===== config.mk =====
export PLATFORM = ihp-sg13g2
export DESIGN_NAME = magnitude_sqrt
export DESIGN_NICKNAME = d
export VERILOG_FILES = /design/src/rtl/magnitude_sqrt.sv
export SDC_FILE = /design/constraint.sdc
export NUM_CORES = 1
export LEC_CHECK = 0
export BUFFER_PORTS_ARGS = -buffer_cell sg13g2_buf_4
export CELL_PAD_IN_SITES_DETAIL_PLACEMENT = 0
export CELL_PAD_IN_SITES_GLOBAL_PLACEMENT = 1
export CORE_MARGIN = 20
export CORE_UTILIZATION = 55
export CTS_CLUSTER_DIAMETER = 60
export CTS_CLUSTER_SIZE = 5
export DETAILED_ROUTE_END_ITERATION = 7
export GPL_TIMING_DRIVEN = 0
export PLACE_DENSITY_LB_ADDON = 0.3
export SLEW_MARGIN = 20
export SYNTH_ARGS = -nofsm -noshare
export SYNTH_HDL_FRONTEND = slang
export SYNTH_SLANG_ARGS = --single-unit

===== constraint.sdc =====
create_clock -name data_clk_i -period 3.7 [get_ports data_clk_i]
set_clock_uncertainty 0.1 [all_clocks]
set_input_delay 0.74 -clock data_clk_i [delete_from_list [all_inputs] [get_ports data_clk_i]]
set_output_delay 0.74 -clock data_clk_i [all_outputs]
set_load 0.02 [all_outputs]

===== src/rtl/magnitude_sqrt.sv =====
// Pipelined restoring square root: floor(sqrt(data_i)) with one result bit per stage.
// Optional MAGNITUDE_SQRT_ROUND_EN: round-to-nearest result through one extra output register.
module magnitude_sqrt #(
    parameter int unsigned DATA_SIZE = 16
) (
    input  logic                   data_clk_i,
    input  logic                   data_rst_i,
    input  logic [2*DATA_SIZE:0]   data_i,
    input  logic                   data_en_i,
    input  logic                   data_sof_i,
    input  logic                   data_eof_i,
    output logic [DATA_SIZE:0]     data_o,
    output logic                   data_en_o,
    output logic                   data_sof_o,
    output logic                   data_eof_o,
    output logic                   data_rst_o,
    output logic                   data_clk_o
);

    localparam int unsigned N  = DATA_SIZE + 1;
    localparam int unsigned RW = DATA_SIZE + 3;
    localparam int unsigned TW = 2 * N;

    logic [RW-1:0] rem  [N];
    logic [N-1:0]  root [N];
    logic [TW-1:0] rad  [N-1];
    logic [N-1:0]  vld;
    logic [N-1:0]  sof;
    logic [N-1:0]  eof;
    logic [TW-1:0] rad_in_c;

    assign data_rst_o = data_rst_i;
    assign data_clk_o = data_clk_i;

    // Odd-width radicand gets one zero MSB so every stage consumes a bit pair.
    assign rad_in_c = {1'b0, data_i};

    // One restoring step: returns {new remainder, new partial root}.
    function automatic logic [RW+N-1:0] step(input logic [RW-1:0] r,
                                             input logic [N-1:0]  q,
                                             input logic [1:0]    b);
        logic [RW+1:0] shifted;
        logic [RW+1:0] sub;
        logic          ge;
        shifted = {r, b};
        sub     = (RW+2)'({q, 2'b01});
        ge      = (shifted >= sub);
        step    = {(ge ? RW'(shifted - sub) : RW'(shifted)), N'({q, ge})};
    endfunction

    always_ff @(posedge data_clk_i or negedge data_rst_i) begin
        if (!data_rst_i) begin
            for (int k = 0; k < N; k++) begin
                rem[k]  <= '0;
                root[k] <= '0;
            end
            for (int k = 0; k < N - 1; k++) begin
                rad[k] <= '0;
            end
            vld <= '0;
            sof <= '0;
            eof <= '0;
        end else begin
            {rem[0], root[0]} <= step(RW'(0), N'(0), rad_in_c[TW-1 -: 2]);
            rad[0] <= {rad_in_c[TW-3:0], 2'b00};
            for (int k = 1; k < N; k++) begin
                {rem[k], root[k]} <= step(rem[k-1], root[k-1], rad[k-1][TW-1 -: 2]);
            end
            for (int k = 1; k < N - 1; k++) begin
                rad[k] <= {rad[k-1][TW-3:0], 2'b00};
            end
            // Frame markers only travel with a valid sample.
            vld <= {vld[N-2:0], data_en_i};
            sof <= {sof[N-2:0], data_sof_i & data_en_i};
            eof <= {eof[N-2:0], data_eof_i & data_en_i};
        end
    end

`ifdef MAGNITUDE_SQRT_ROUND_EN
    logic [N-1:0] rnd_c;
    logic [N-1:0] rnd_val;
    logic         rnd_vld;
    logic         rnd_sof;
    logic         rnd_eof;

    // Remainder above root means x is closer to (root+1)^2 than root^2.
    assign rnd_c = root[N-1] + N'(rem[N-1] > RW'(root[N-1]));

    always_ff @(posedge data_clk_i or negedge data_rst_i) begin
        if (!data_rst_i) begin
            rnd_val <= '0;
            rnd_vld <= 1'b0;
            rnd_sof <= 1'b0;
            rnd_eof <= 1'b0;
        end else begin
            rnd_vld <= vld[N-1];
            rnd_sof <= sof[N-1];
            rnd_eof <= eof[N-1];
            if (vld[N-1]) begin
                rnd_val <= rnd_c;
            end
        end
    end

    always_ff @(posedge data_clk_i or negedge data_rst_i) begin
        if (!data_rst_i) begin
            data_o     <= '0;
            data_en_o  <= 1'b0;
            data_sof_o <= 1'b0;
            data_eof_o <= 1'b0;
        end else begin
            data_en_o  <= rnd_vld;
            data_sof_o <= rnd_sof;
            data_eof_o <= rnd_eof;
            if (rnd_vld) begin
                data_o <= rnd_val;
            end
        end
    end
`else
    always_ff @(posedge data_clk_i or negedge data_rst_i) begin
        if (!data_rst_i) begin
            data_o     <= '0;
            data_en_o  <= 1'b0;
            data_sof_o <= 1'b0;
            data_eof_o <= 1'b0;
        end else begin
            data_en_o  <= vld[N-1];
            data_sof_o <= sof[N-1];
            data_eof_o <= eof[N-1];
            if (vld[N-1]) begin
                data_o <= root[N-1];
            end
        end
    end
`endif

endmodule


==> out/metrics.yaml, run 1 <==
hold_path:
  worstHoldStart: "sof[11]$_DFF_PN0_"
  whs_endpoint: "sof[12]$_DFF_PN0_"
  holdCritPathClass: "reg -> reg"
  worst_hold_path.num_cells: 0
cells_and_area:
  areaGrowthSynthToFinish_pct: 21.2
  num-fill-cells: 4087
  mostFrequentLayoutCells: "763 x dfrbpq_1, 251 x buf_1, 236 x nor2_1, 214 x buf_16, 166 x xnor2_1"
  drive_above_1_share_pct: 13.0
  antennaDiodeCount: 0
  num-nets-final: 2980
  layout.cell_area.non_filler_um2: 66900
  layout_commonest_cell: "dfrbpq_1"
  layout.area.seq_um2: 37400
  multiInputGateArea_um2: 15300
place:
  total_of_buffers_placed_on_input_and_output_ports: 59
  placement.cell_area_um2: 57300
  globalplace.congestion: 0.502
  hpwl_um: 48800
  preCtsSetupSlack_ps: 882
detailed_routing:
  detail_route.iter0.violations: 777
  detail_route.wirelength_um: 71600
  detail_route.wl_per_cell_um: 24.3
  drtPass1Iterations: 5
  vias_per_cell: 6.02
  num_vias: 17754
  drc: 0
  antenna_violating_nets_post_route: 0
pwr:
  clockPowerShare_pct: 42.8
  cellInternalPower_w: 0.0218
  seq_power_share_pct: 48.1
  combPwrFrac_pct: 9.0
  p_sw_w: 0.00464
  switching_part_of_the_total_power_pct: 17.5
  peakVddDrop_mv: 9.24
  power.static_leakage_nw: 2680
  powerDensity_nw_per_um2: 395
worst_setup_path:
  critical-path-slowest-cell: "buf_4"
  largest_fanout_of_any_net_on_the_critical_path: 2
  critical_path_buffer_and_inverter_count: 4
  slowest_delay_ps: 80
  timing.critical_path.cells: "buf_16 > buf_16 > buf_1 > buf_4"
  critical_path_arrival_ps: 2110
  timing.critical_path.from_type: "clock port"
  path_delay_family: "buffers and inverters"
  r2r_setup_slack_ps: 1020
  r2r-start: "rad[474]$_DFF_PN0_"
  worstReg2RegEnd: "root[221]$_DFF_PN0_"
  critPathKind: "clk -> out"
  critical-path-top-cell-by-count: "buf_16"
  worst_r2r_path_depth: 18
  timing.critical_path.to_type: "primary output"
  crit_required_ps: 2860
synth:
  postSynthRegisterBits: 763
  synth_top_cell_area_share_pct: 67.7
  synthTopCellsByArea: "dfrbpq_1 68%, xnor2_1 4.4%, xor2_1 3.1%"
  yosys.cell_types.count: 39
  synth-warning-count: 1
  synth_cells: 2508
  synthDominantAreaCellType: "dfrbpq_1"
  synth.cell_area_um2: 55200
  synth.yosys.seq_area_share_pct: 67.7
  dominant_register_cell_in_the_synthesized_netlist: "dfrbpq_1"
  synthesis.area_per_instance_um2: 22.0
timing:
  drv_fanout: 1
  worst-slew-pin-transition_ps: 328
  setup_viol_count_final: 0
  normalized_max_slew_margin_pct: 86.9
  rsz0062_at_grt: "false"
  worst_hold_margin_ps: 83.1
  final-max-slew-violation-count: 0
  setup-tns-final_ps: 0
  timing.final.hold_violations: 0
  fin_ws_ps: 747
clock_tree:
  post_cts.resized_instances: 0
  register_clock_pin_slew_on_the_reported_worst_setup_and_hold_paths_ps: 20
  postCtsHoldBufs: 0
  clkLatencyLatePin_ps: 460
  cts_setup_buffers: 0
  cts_tree: "done"
floorplan:
  top_level_ports: 60
  placementRows: 83
  core_area_um2: 99200
  design.die.area_um2: 127000
  die_height_um: 357
  dieWidth_um: 357
  tap-cell-count: 0
  initial_core_util_pct: 55.6
job:
  drv_cap: 0
global_route:
  grt_first_pass_wirelength_um: 117000
  number_of_global_route_vias_before_repair: 18212
  grt_overflow_total: 0
  antenna_found_initial: 0
  gr_util_all_layers_pct: 7.46
  grt_start_max_net_pins: 17
status:
  status: "finished, violations left"
  violations_in_the_final_reports: "fanout limit"
-- synth_stat cells (31+ instances only) --
library cell	number
dfrbpq_1	763
nor2_1	236
xnor2_1	166
a21oi_1	146
o21ai_1	133
xor2_1	119
inv_1	117
nand2b_1	107
nand2_1	100
buf_1	95
nor2b_1	74
nor3_1	74
mux2_1	40
buf_4	39
a221oi_1	31
-- logic make-up after synthesis --
family	Yosys count	synth area share (%)
XOR/XNOR	285	7.49
multiplexers	40	1.31
AND/OR/NAND/NOR	766	12.3
AO/OA/AOI/OAI	360	6.51
buffers and inverters	293	4.69
other	1	0.0131
flip-flops	763	67.7
-- how the worst max path moves through the flow --
stage / to / cells after the start / startpoint
after floorplan: data_clk_o / 1 / data_clk_i
after CTS: data_clk_o / 4 / data_clk_i
final: data_clk_o / 4 / data_clk_i
after detailed placement: data_clk_o / 2 / data_clk_i
after global placement: rem[157]$_DFF_PN0_ / 1 / data_rst_i
after global routing: data_clk_o / 4 / data_clk_i
-- registers in the layout, indices dropped and copies added (netlist names) --
signal	flops
rad	272
rem	267
root	153
data_o	17
eof	17
sof	17
vld	17
data_en_o	1
data_eof_o	1
data_sof_o	1
-- through the flow --
stage                     util, %  power, W  cells
after floorplan                 -    0.0145   2520
after global placement       56.6    0.0152   2579
after detailed placement     57.7    0.0152   2735
after CTS                    67.4    0.0266   2949
after global routing         67.4    0.0273   2949
final                        67.4    0.0265   2949
-- routing by layer --
metal   routed length, um  track usage [%]  up-vias  part of all wire (%)
Metal1                  -                -     9741                     -
Metal2              42700             20.2     7715                    60
Metal3              27300             10.6      296                    38
Metal4               1600            0.120        2                   2.2
Metal5                  2                0        -                0.0028
-- power by group through the flow --
stage                     combinational, W  sequential [W]  clock [W]
after floorplan                    0.00183          0.0127  0.0000111
after global placement             0.00223          0.0130  0.0000224
after detailed placement           0.00237          0.0128  0.0000224
after CTS                          0.00239          0.0127     0.0115
after global routing               0.00266          0.0128     0.0118
final                              0.00239          0.0127     0.0113
-- cell type report --
| type | count | share of cell area [%] |
|---|---|---|
| Clock buffer | 213 | 14.4 |
| Tie cell | 13 | 0.141 |
| Clock inverter | 2 | 0.0163 |
| Buffer | 174 | 2.90 |
| Multi-Input combinational cell | 1451 | 22.8 |
| Timing Repair Buffer | 214 | 2.95 |
| Inverter | 119 | 0.973 |
| Sequential cell | 763 | 55.8 |
Power figures use the tool's default switching activity.
==> run 2: changes to the inputs <==
--- a/config.mk
+++ b/config.mk
@@ -9,7 +9,7 @@
 export CELL_PAD_IN_SITES_DETAIL_PLACEMENT = 0
 export CELL_PAD_IN_SITES_GLOBAL_PLACEMENT = 1
 export CORE_MARGIN = 20
-export CORE_UTILIZATION = 55
+export CORE_UTILIZATION = 46
 export CTS_CLUSTER_DIAMETER = 60
 export CTS_CLUSTER_SIZE = 5
 export DETAILED_ROUTE_END_ITERATION = 7
==> constraint.sdc (replaced) <==
create_clock -name data_clk_i -period 2.5 [get_ports data_clk_i]
set_clock_uncertainty 0.1 [all_clocks]
set_input_delay 0.5 -clock data_clk_i [delete_from_list [all_inputs] [get_ports data_clk_i]]
set_output_delay 0.5 -clock data_clk_i [all_outputs]
set_load 0.02 [all_outputs]
==> run 2 against run 1 <==
- the run still ends with fanout limit unresolved
- worst hold slack hardly changed
- wire length is 2.7% lower
- clock power is 49% higher
- design area is 1.7% higher
- sequential power is 48% higher
- final cell count is 2.7% higher
- utilization is 9.6 points lower
- largest cell class unchanged
==> out/metrics.yaml, run 2 (same netlist as run 1, synthesis figures left out) <==
status:
  status: "finished, violations left"
  violations_in_the_final_reports: "fanout limit"
timing:
  timing.final.hold_violations: 0  # unchanged
  worst-slew-pin-transition_ps: 295  # -33.6 ps
  setup_viol_count_final: 0  # unchanged
  rsz0062_at_grt: "true"
  worst_hold_margin_ps: 83.1  # -0.0131 ps
  normalized_max_slew_margin_pct: 88.2  # +1.3 points
  timing.final.crit_share_pct: 94.6
  fin_ws_ps: 134  # -613 ps
  final-max-slew-violation-count: 0  # unchanged
  max_freq_mhz: 423
  drv_fanout: 1  # unchanged
  final_period_minus_worst_setup_slack_ps: 2370
cells_and_area:
  reg_with_most_ffs: "rad"
  drive_above_1_share_pct: 13.8  # +0.81 points
  top_regs: "rad (272), rem (267), root (153)"
  antennaDiodeCount: 0  # unchanged
  largest_reg_flops: 272  # unchanged
  num-nets-final: 3057  # +2.6%
  num-fill-cells: 5574  # +36%
  layout.cell_area.non_filler_um2: 68100  # +1.7%
  areaGrowthSynthToFinish_pct: 23.3
  layout_commonest_cell: "dfrbpq_1"
  mostFrequentLayoutCells: "761 x dfrbpq_1, 270 x buf_1, 235 x nor2_1, 216 x buf_16, 166 x xnor2_1"
clock_tree:
  register_clock_pin_slew_on_the_reported_worst_setup_and_hold_paths_ps: 20  # about the same
  clkLatencyLatePin_ps: 460  # about the same
  cts_tree: "done"
global_route:
  grt_first_pass_wirelength_um: 115000  # -1.8%
  grt_start_max_net_pins: 17  # unchanged
  gr_util_all_layers_pct: 6.19  # -1.3 points
  number_of_global_route_vias_before_repair: 17940  # -1.5%
  gr-usage-metal4_pct: 0.110  # -0.010 points
  grt_overflow_total: 0  # unchanged
  grt.metal3_usage_pct: 8.61  # -2.0 points
  grt.busiest_layer: "Metal2"
  grtUsagemetal2_pct: 16.9  # -3.3 points
  antenna_found_initial: 0  # unchanged
pwr:
  peakVddDrop_mv: 10.2  # +11%
  power.static_leakage_nw: 3760  # +40%
  fin_total_pwr_w: 0.0393  # +49%
  powerDensity_nw_per_um2: 577  # +46%
place:
  globalplace.congestion: 0.483  # -3.7%
  hpwl_um: 48900  # about the same
  total_of_buffers_placed_on_input_and_output_ports: 59  # unchanged
  placement.cell_area_um2: 57300  # about the same
  preCtsSetupSlack_ps: -212  # -1090 ps
worst_setup_path:
  largest_fanout_of_any_net_on_the_critical_path: 8  # +6
  timing.critical_path.from_type: "flip-flop"
  critPathKind: "reg -> reg"
  crit_required_ps: 2740  # -120 ps
  timing.critical_path.to_type: "flip-flop"
  r2r_setup_slack_ps: 130  # -890 ps
  slowest_delay_ps: 200  # +120 ps
  critical-path-slowest-cell: "dfrbpq_1"
  critical_path_arrival_ps: 2600  # +490 ps
  timing.critical_path.cells: "or2_1 > buf_1 > o21ai_1 > buf_1 > a21oi_2 > nand4_1 > nand4_1 > buf_4 > buf_1 > a21oi_2 > nand4_1 > nand3_1 > buf_4 > buf_4 > buf_8 > buf_4 > a21oi_1 > xnor2_1"
  critical-path-top-cell-by-count: "buf_4"
floorplan:
  top_level_ports: 60  # unchanged
  dieWidth_um: 386  # +8.3%
  die_height_um: 386  # +8.3%
  design.die.area_um2: 149000  # +17%
  initial_core_util_pct: 46.9  # -8.7 points
  core_area_um2: 118000  # +19%
  tap-cell-count: 0  # unchanged
  placementRows: 90  # +8.4%
detailed_routing:
  detail_route.iter0.violations: 735  # -5.4%
  detail_route.wl_per_cell_um: 23.0  # -5.3%
  drtPass1Iterations: 4  # -1
  detail_route.wirelength_um: 69600  # -2.7%
  num_vias: 17746  # -0.045%
  vias_per_cell: 5.86  # -2.7%
  antenna_violating_nets_post_route: 0  # unchanged
  drc: 0  # unchanged
hold_path:
  holdCritPathClass: "reg -> reg"
job:
  drv_cap: 0  # unchanged
[run 2: report_power, final]
part	internal, W	switching (W)	total, W
Clock	0.0123	0.00445	0.0168
Sequential	0.0183	0.000565	0.0188
Combinational	0.00181	0.00186	0.00367
[run 2: area by class of cell]
| type | count | area [um2] | share of cell area, % |
|---|---|---|---|
| repair buffers | 291 | 3010 | 4.42 |
| tie cells | 13 | 94.3 | 0.139 |
| multi-input cells | 1451 | 15300 | 22.5 |
| clock inverters | 7 | 41.7 | 0.0613 |
| plain buffers | 172 | 1940 | 2.85 |
| flip-flops and latches | 763 | 37400 | 54.9 |
| inverters | 119 | 651 | 0.957 |
| clock buffers | 214 | 9650 | 14.2 |
[run 2: layer usage]
layer   routed length [um]  vias up
Metal1                   -     9893
Metal2               42200     7614
Metal3               26000      237
Metal4                1410        2
Metal5                  13        -
[run 2: worst paths after layout]
check	startpoint	to	cells past startpoint
worst min-delay path	rad[233]$_DFF_PN0_	rad[201]$_DFF_PN0_	0
worst max register to register	rad[66]$_DFF_PN0_	rem[34]$_DFF_PN0_	18
max in group asynchronous	data_rst_i	rem[138]$_DFF_PN0_	7
min in group asynchronous	data_rst_i	rem[265]$_DFF_PN0_	3
worst min register to register	rad[233]$_DFF_PN0_	rad[201]$_DFF_PN0_	0
worst max-delay path	rad[66]$_DFF_PN0_	rem[34]$_DFF_PN0_	18
[run 2: what timing repair did]
item | in CTS | in global routing
setup buffers | 3 | 32
setup endpoints to repair | 56 | 108
pin swaps | 8 | 38
hold buffers | 37 | 0
endpoints found under the hold margin | 37 | 0
gates resized for setup | 13 | 36
[run 2: critical path, delay by kind of cell, from the launching register on]
| kind | cells | cell delay (ps) |
|---|---|---|
| flip-flops | 1 | 200 |
| buffers and inverters | 8 | 850 |
| AND/OR/NAND/NOR | 5 | 520 |
| XOR/XNOR | 1 | 130 |
| AO/OA/AOI/OAI | 4 | 430 |
[run 2: through the flow]
step | utilization, % | setup TNS [ps] | std cells
global placement | 47.7 | -2001920 | 2579
global route | 57.8 | -125 | 3030
CTS | 57.5 | 0 | 3000
finish | 57.8 | 0 | 3030
floorplan | - | 0 | 2520
detailed placement | 48.7 | -4480 | 2740
==> run 3: changes to the inputs <==
--- a/config.mk
+++ b/config.mk
@@ -9,7 +9,7 @@
 export CELL_PAD_IN_SITES_DETAIL_PLACEMENT = 0
 export CELL_PAD_IN_SITES_GLOBAL_PLACEMENT = 1
 export CORE_MARGIN = 20
-export CORE_UTILIZATION = 46
+export CORE_UTILIZATION = 25
 export CTS_CLUSTER_DIAMETER = 60
 export CTS_CLUSTER_SIZE = 5
 export DETAILED_ROUTE_END_ITERATION = 7
==> run 3 against run 2 <==
- the flow still finishes with violations (fanout limit)
- worst setup slack better by 42 ps
- sequential share of layout area down 0.053 points
- worst hold slack better by 1.6 ps
- power up 0.29%
- sequential cell count unchanged
- critical endpoint is now root[187]$_DFF_PN0_
- highest routed layer is now Metal4
==> out/metrics.yaml, run 3 (same netlist as run 1, synthesis figures left out) <==
detailed_routing:
  drtPass1Iterations: 4  # unchanged
  detail_route.wirelength_um: 70400  # +1.0%
  vias_per_cell: 5.65  # -3.6%
  antenna_violating_nets_post_route: 0  # unchanged
  detail_route.wl_per_cell_um: 23.2  # +0.87%
  num_vias: 17143  # -3.4%
  detail_route.iter0.violations: 624  # -15%
  drc: 0  # unchanged
status:
  status: "finished, violations left"
  violations_in_the_final_reports: "fanout limit"
worst_setup_path:
  r2r_setup_slack_ps: 180  # +40 ps
  crit_required_ps: 2730  # about the same
  worstReg2RegEnd: "root[187]$_DFF_PN0_"
  timing.critical_path.to_type: "flip-flop"
  critical_path.startpoint: "rad[407]$_DFF_PN0_"
  largest_fanout_of_any_net_on_the_critical_path: 8  # unchanged
  critPathKind: "reg -> reg"
  timing.critical_path.from_type: "flip-flop"
  r2r-start: "rad[407]$_DFF_PN0_"
  critical_path_arrival_ps: 2550  # -50 ps
  worst_r2r_path_depth: 16  # -2
job:
  drv_cap: 0  # unchanged
clock_tree:
  register_clock_pin_slew_on_the_reported_worst_setup_and_hold_paths_ps: 20  # about the same
  clkLatencyLatePin_ps: 470  # about the same
  cts_tree: "done"
global_route:
  grt_first_pass_wirelength_um: 112000  # -2.0%
  gr_util_all_layers_pct: 3.55  # -2.6 points
  number_of_global_route_vias_before_repair: 17326  # -3.4%
  grt_overflow_total: 0  # unchanged
  antenna_found_initial: 0  # unchanged
  grt_start_max_net_pins: 17  # unchanged
cells_and_area:
  largest_reg_flops: 272  # unchanged
  num-nets-final: 3055  # -0.065%
  areaGrowthSynthToFinish_pct: 23.4  # about the same
  reg_with_most_ffs: "rad"
  top_regs: "rad (272), rem (267), root (153)"
  mostFrequentLayoutCells: "761 x dfrbpq_1, 265 x buf_1, 236 x nor2_1, 215 x buf_16, 166 x xnor2_1"
  drive_above_1_share_pct: 13.9  # +0.15 points
  layout_commonest_cell: "dfrbpq_1"
place:
  hpwl_um: 49500  # +1.3%
  total_of_buffers_placed_on_input_and_output_ports: 59  # unchanged
  globalplace.congestion: 0.466  # -3.7%
timing:
  timing.final.hold_violations: 0  # unchanged
  normalized_max_slew_margin_pct: 85.8  # -2.5 points
  drv_fanout: 1  # unchanged
  max_freq_mhz: 430  # +1.8%
  setup_viol_count_final: 0  # unchanged
  timing.final.crit_share_pct: 92.9  # -1.7 points
  worst-slew-pin-transition_ps: 356  # +61.5 ps
  final-max-slew-violation-count: 0  # unchanged
  setup-tns-final_ps: 0  # unchanged
  worst_hold_margin_ps: 84.7  # +1.65 ps
  final_period_minus_worst_setup_slack_ps: 2320  # -41.9 ps
pwr:
  peakVddDrop_mv: 14.1  # +38%
  fin_total_pwr_w: 0.0394  # +0.29%
  power.static_leakage_nw: 9960  # +170%
  powerDensity_nw_per_um2: 578  # +0.20%
floorplan:
  initial_core_util_pct: 25.3  # -22 points
  tap-cell-count: 0  # unchanged
  top_level_ports: 60  # unchanged
  dieWidth_um: 510  # +32%
  placementRows: 123  # +37%
  core_area_um2: 218000  # +85%
  design.die.area_um2: 260000  # +74%
  die_height_um: 510  # +32%
hold_path:
  worst_hold_path.num_cells: 0  # unchanged
  whs_endpoint: "rad[298]$_DFF_PN0_"
  holdCritPathClass: "reg -> reg"
  worstHoldStart: "rad[330]$_DFF_PN0_"
==> run 3: critical path: stages, from the launching register on <==
cell      delay, ps
dfrbpq_1        160
buf_4            80
o21ai_1         120
a221oi_1        130
o21ai_1         170
a21o_1          180
a21oi_2         120
or4_1           200
buf_1            90
or2_1           110
buf_4            90
nor3_2          110
buf_8            90
buf_2           140
buf_8           110
buf_2           120
inv_1            90
==> run 3: worst max path at each step <==
stage / to / slack (ps) / depth (start not counted)
after CTS: rem[64]$_DFF_PN0_ / 3 / 14
after detailed placement: rad[293]$_DFF_PN0_ / -230 / 9
after global routing: rem[87]$_DFF_PN0_ / -10 / 18
after global placement: root[15]$_DFF_PN0_ / -3620 / 1
final: root[187]$_DFF_PN0_ / 180 / 16
after floorplan: rem[249]$_DFF_PN0_ / 540 / 16
==> run 3: where the power goes <==
group / switching, W / internal, W
combinational: 0.00180 / 0.00183
sequential: 0.000542 / 0.0183
clock: 0.00452 / 0.0124
==> run 3: per-stage QoR <==
stage | std cells | cell area [um2] | worst slack, ps | utilization, %
floorplan | 2520 | 55300 | 536 | -
global placement | 2579 | 56200 | -3620 | 25.7
detailed placement | 2742 | 57400 | -228 | 26.3
CTS | 3010 | 67800 | 2.90 | 31.1
global route | 3034 | 68200 | -9.85 | 31.2
finish | 3035 | 68200 | 176 | 31.2
==> run 3: area by class of cell <==
class,instances,area [um2]
antenna,1,5.44
buffer,170,1900
clock buffer,217,9730
clock inverter,14,87.1
fill,13767,150000
inverter,119,653
multi-input combinational,1451,15300
sequential,763,37400
tie,13,94.3
timing repair buffer,287,3010
==> run 3: metal layers <==
metal | up-vias | GRT usage, % | wire length [um]
Metal2 | 7124 | 9.78 | 44300
Metal5 | - | 0 | 0
Metal3 | 113 | 4.91 | 25400
Metal4 | 0 | 0 | 641
Metal1 | 9906 | - | -
==> run 3: repair_timing <==
action,CTS,global route
hold buffers,36,0
setup buffers,2,28
gates cloned,0,0
pin swaps,7,37
endpoints found under the setup margin,70,113
resized for setup,16,35
hold endpoints to repair,36,0
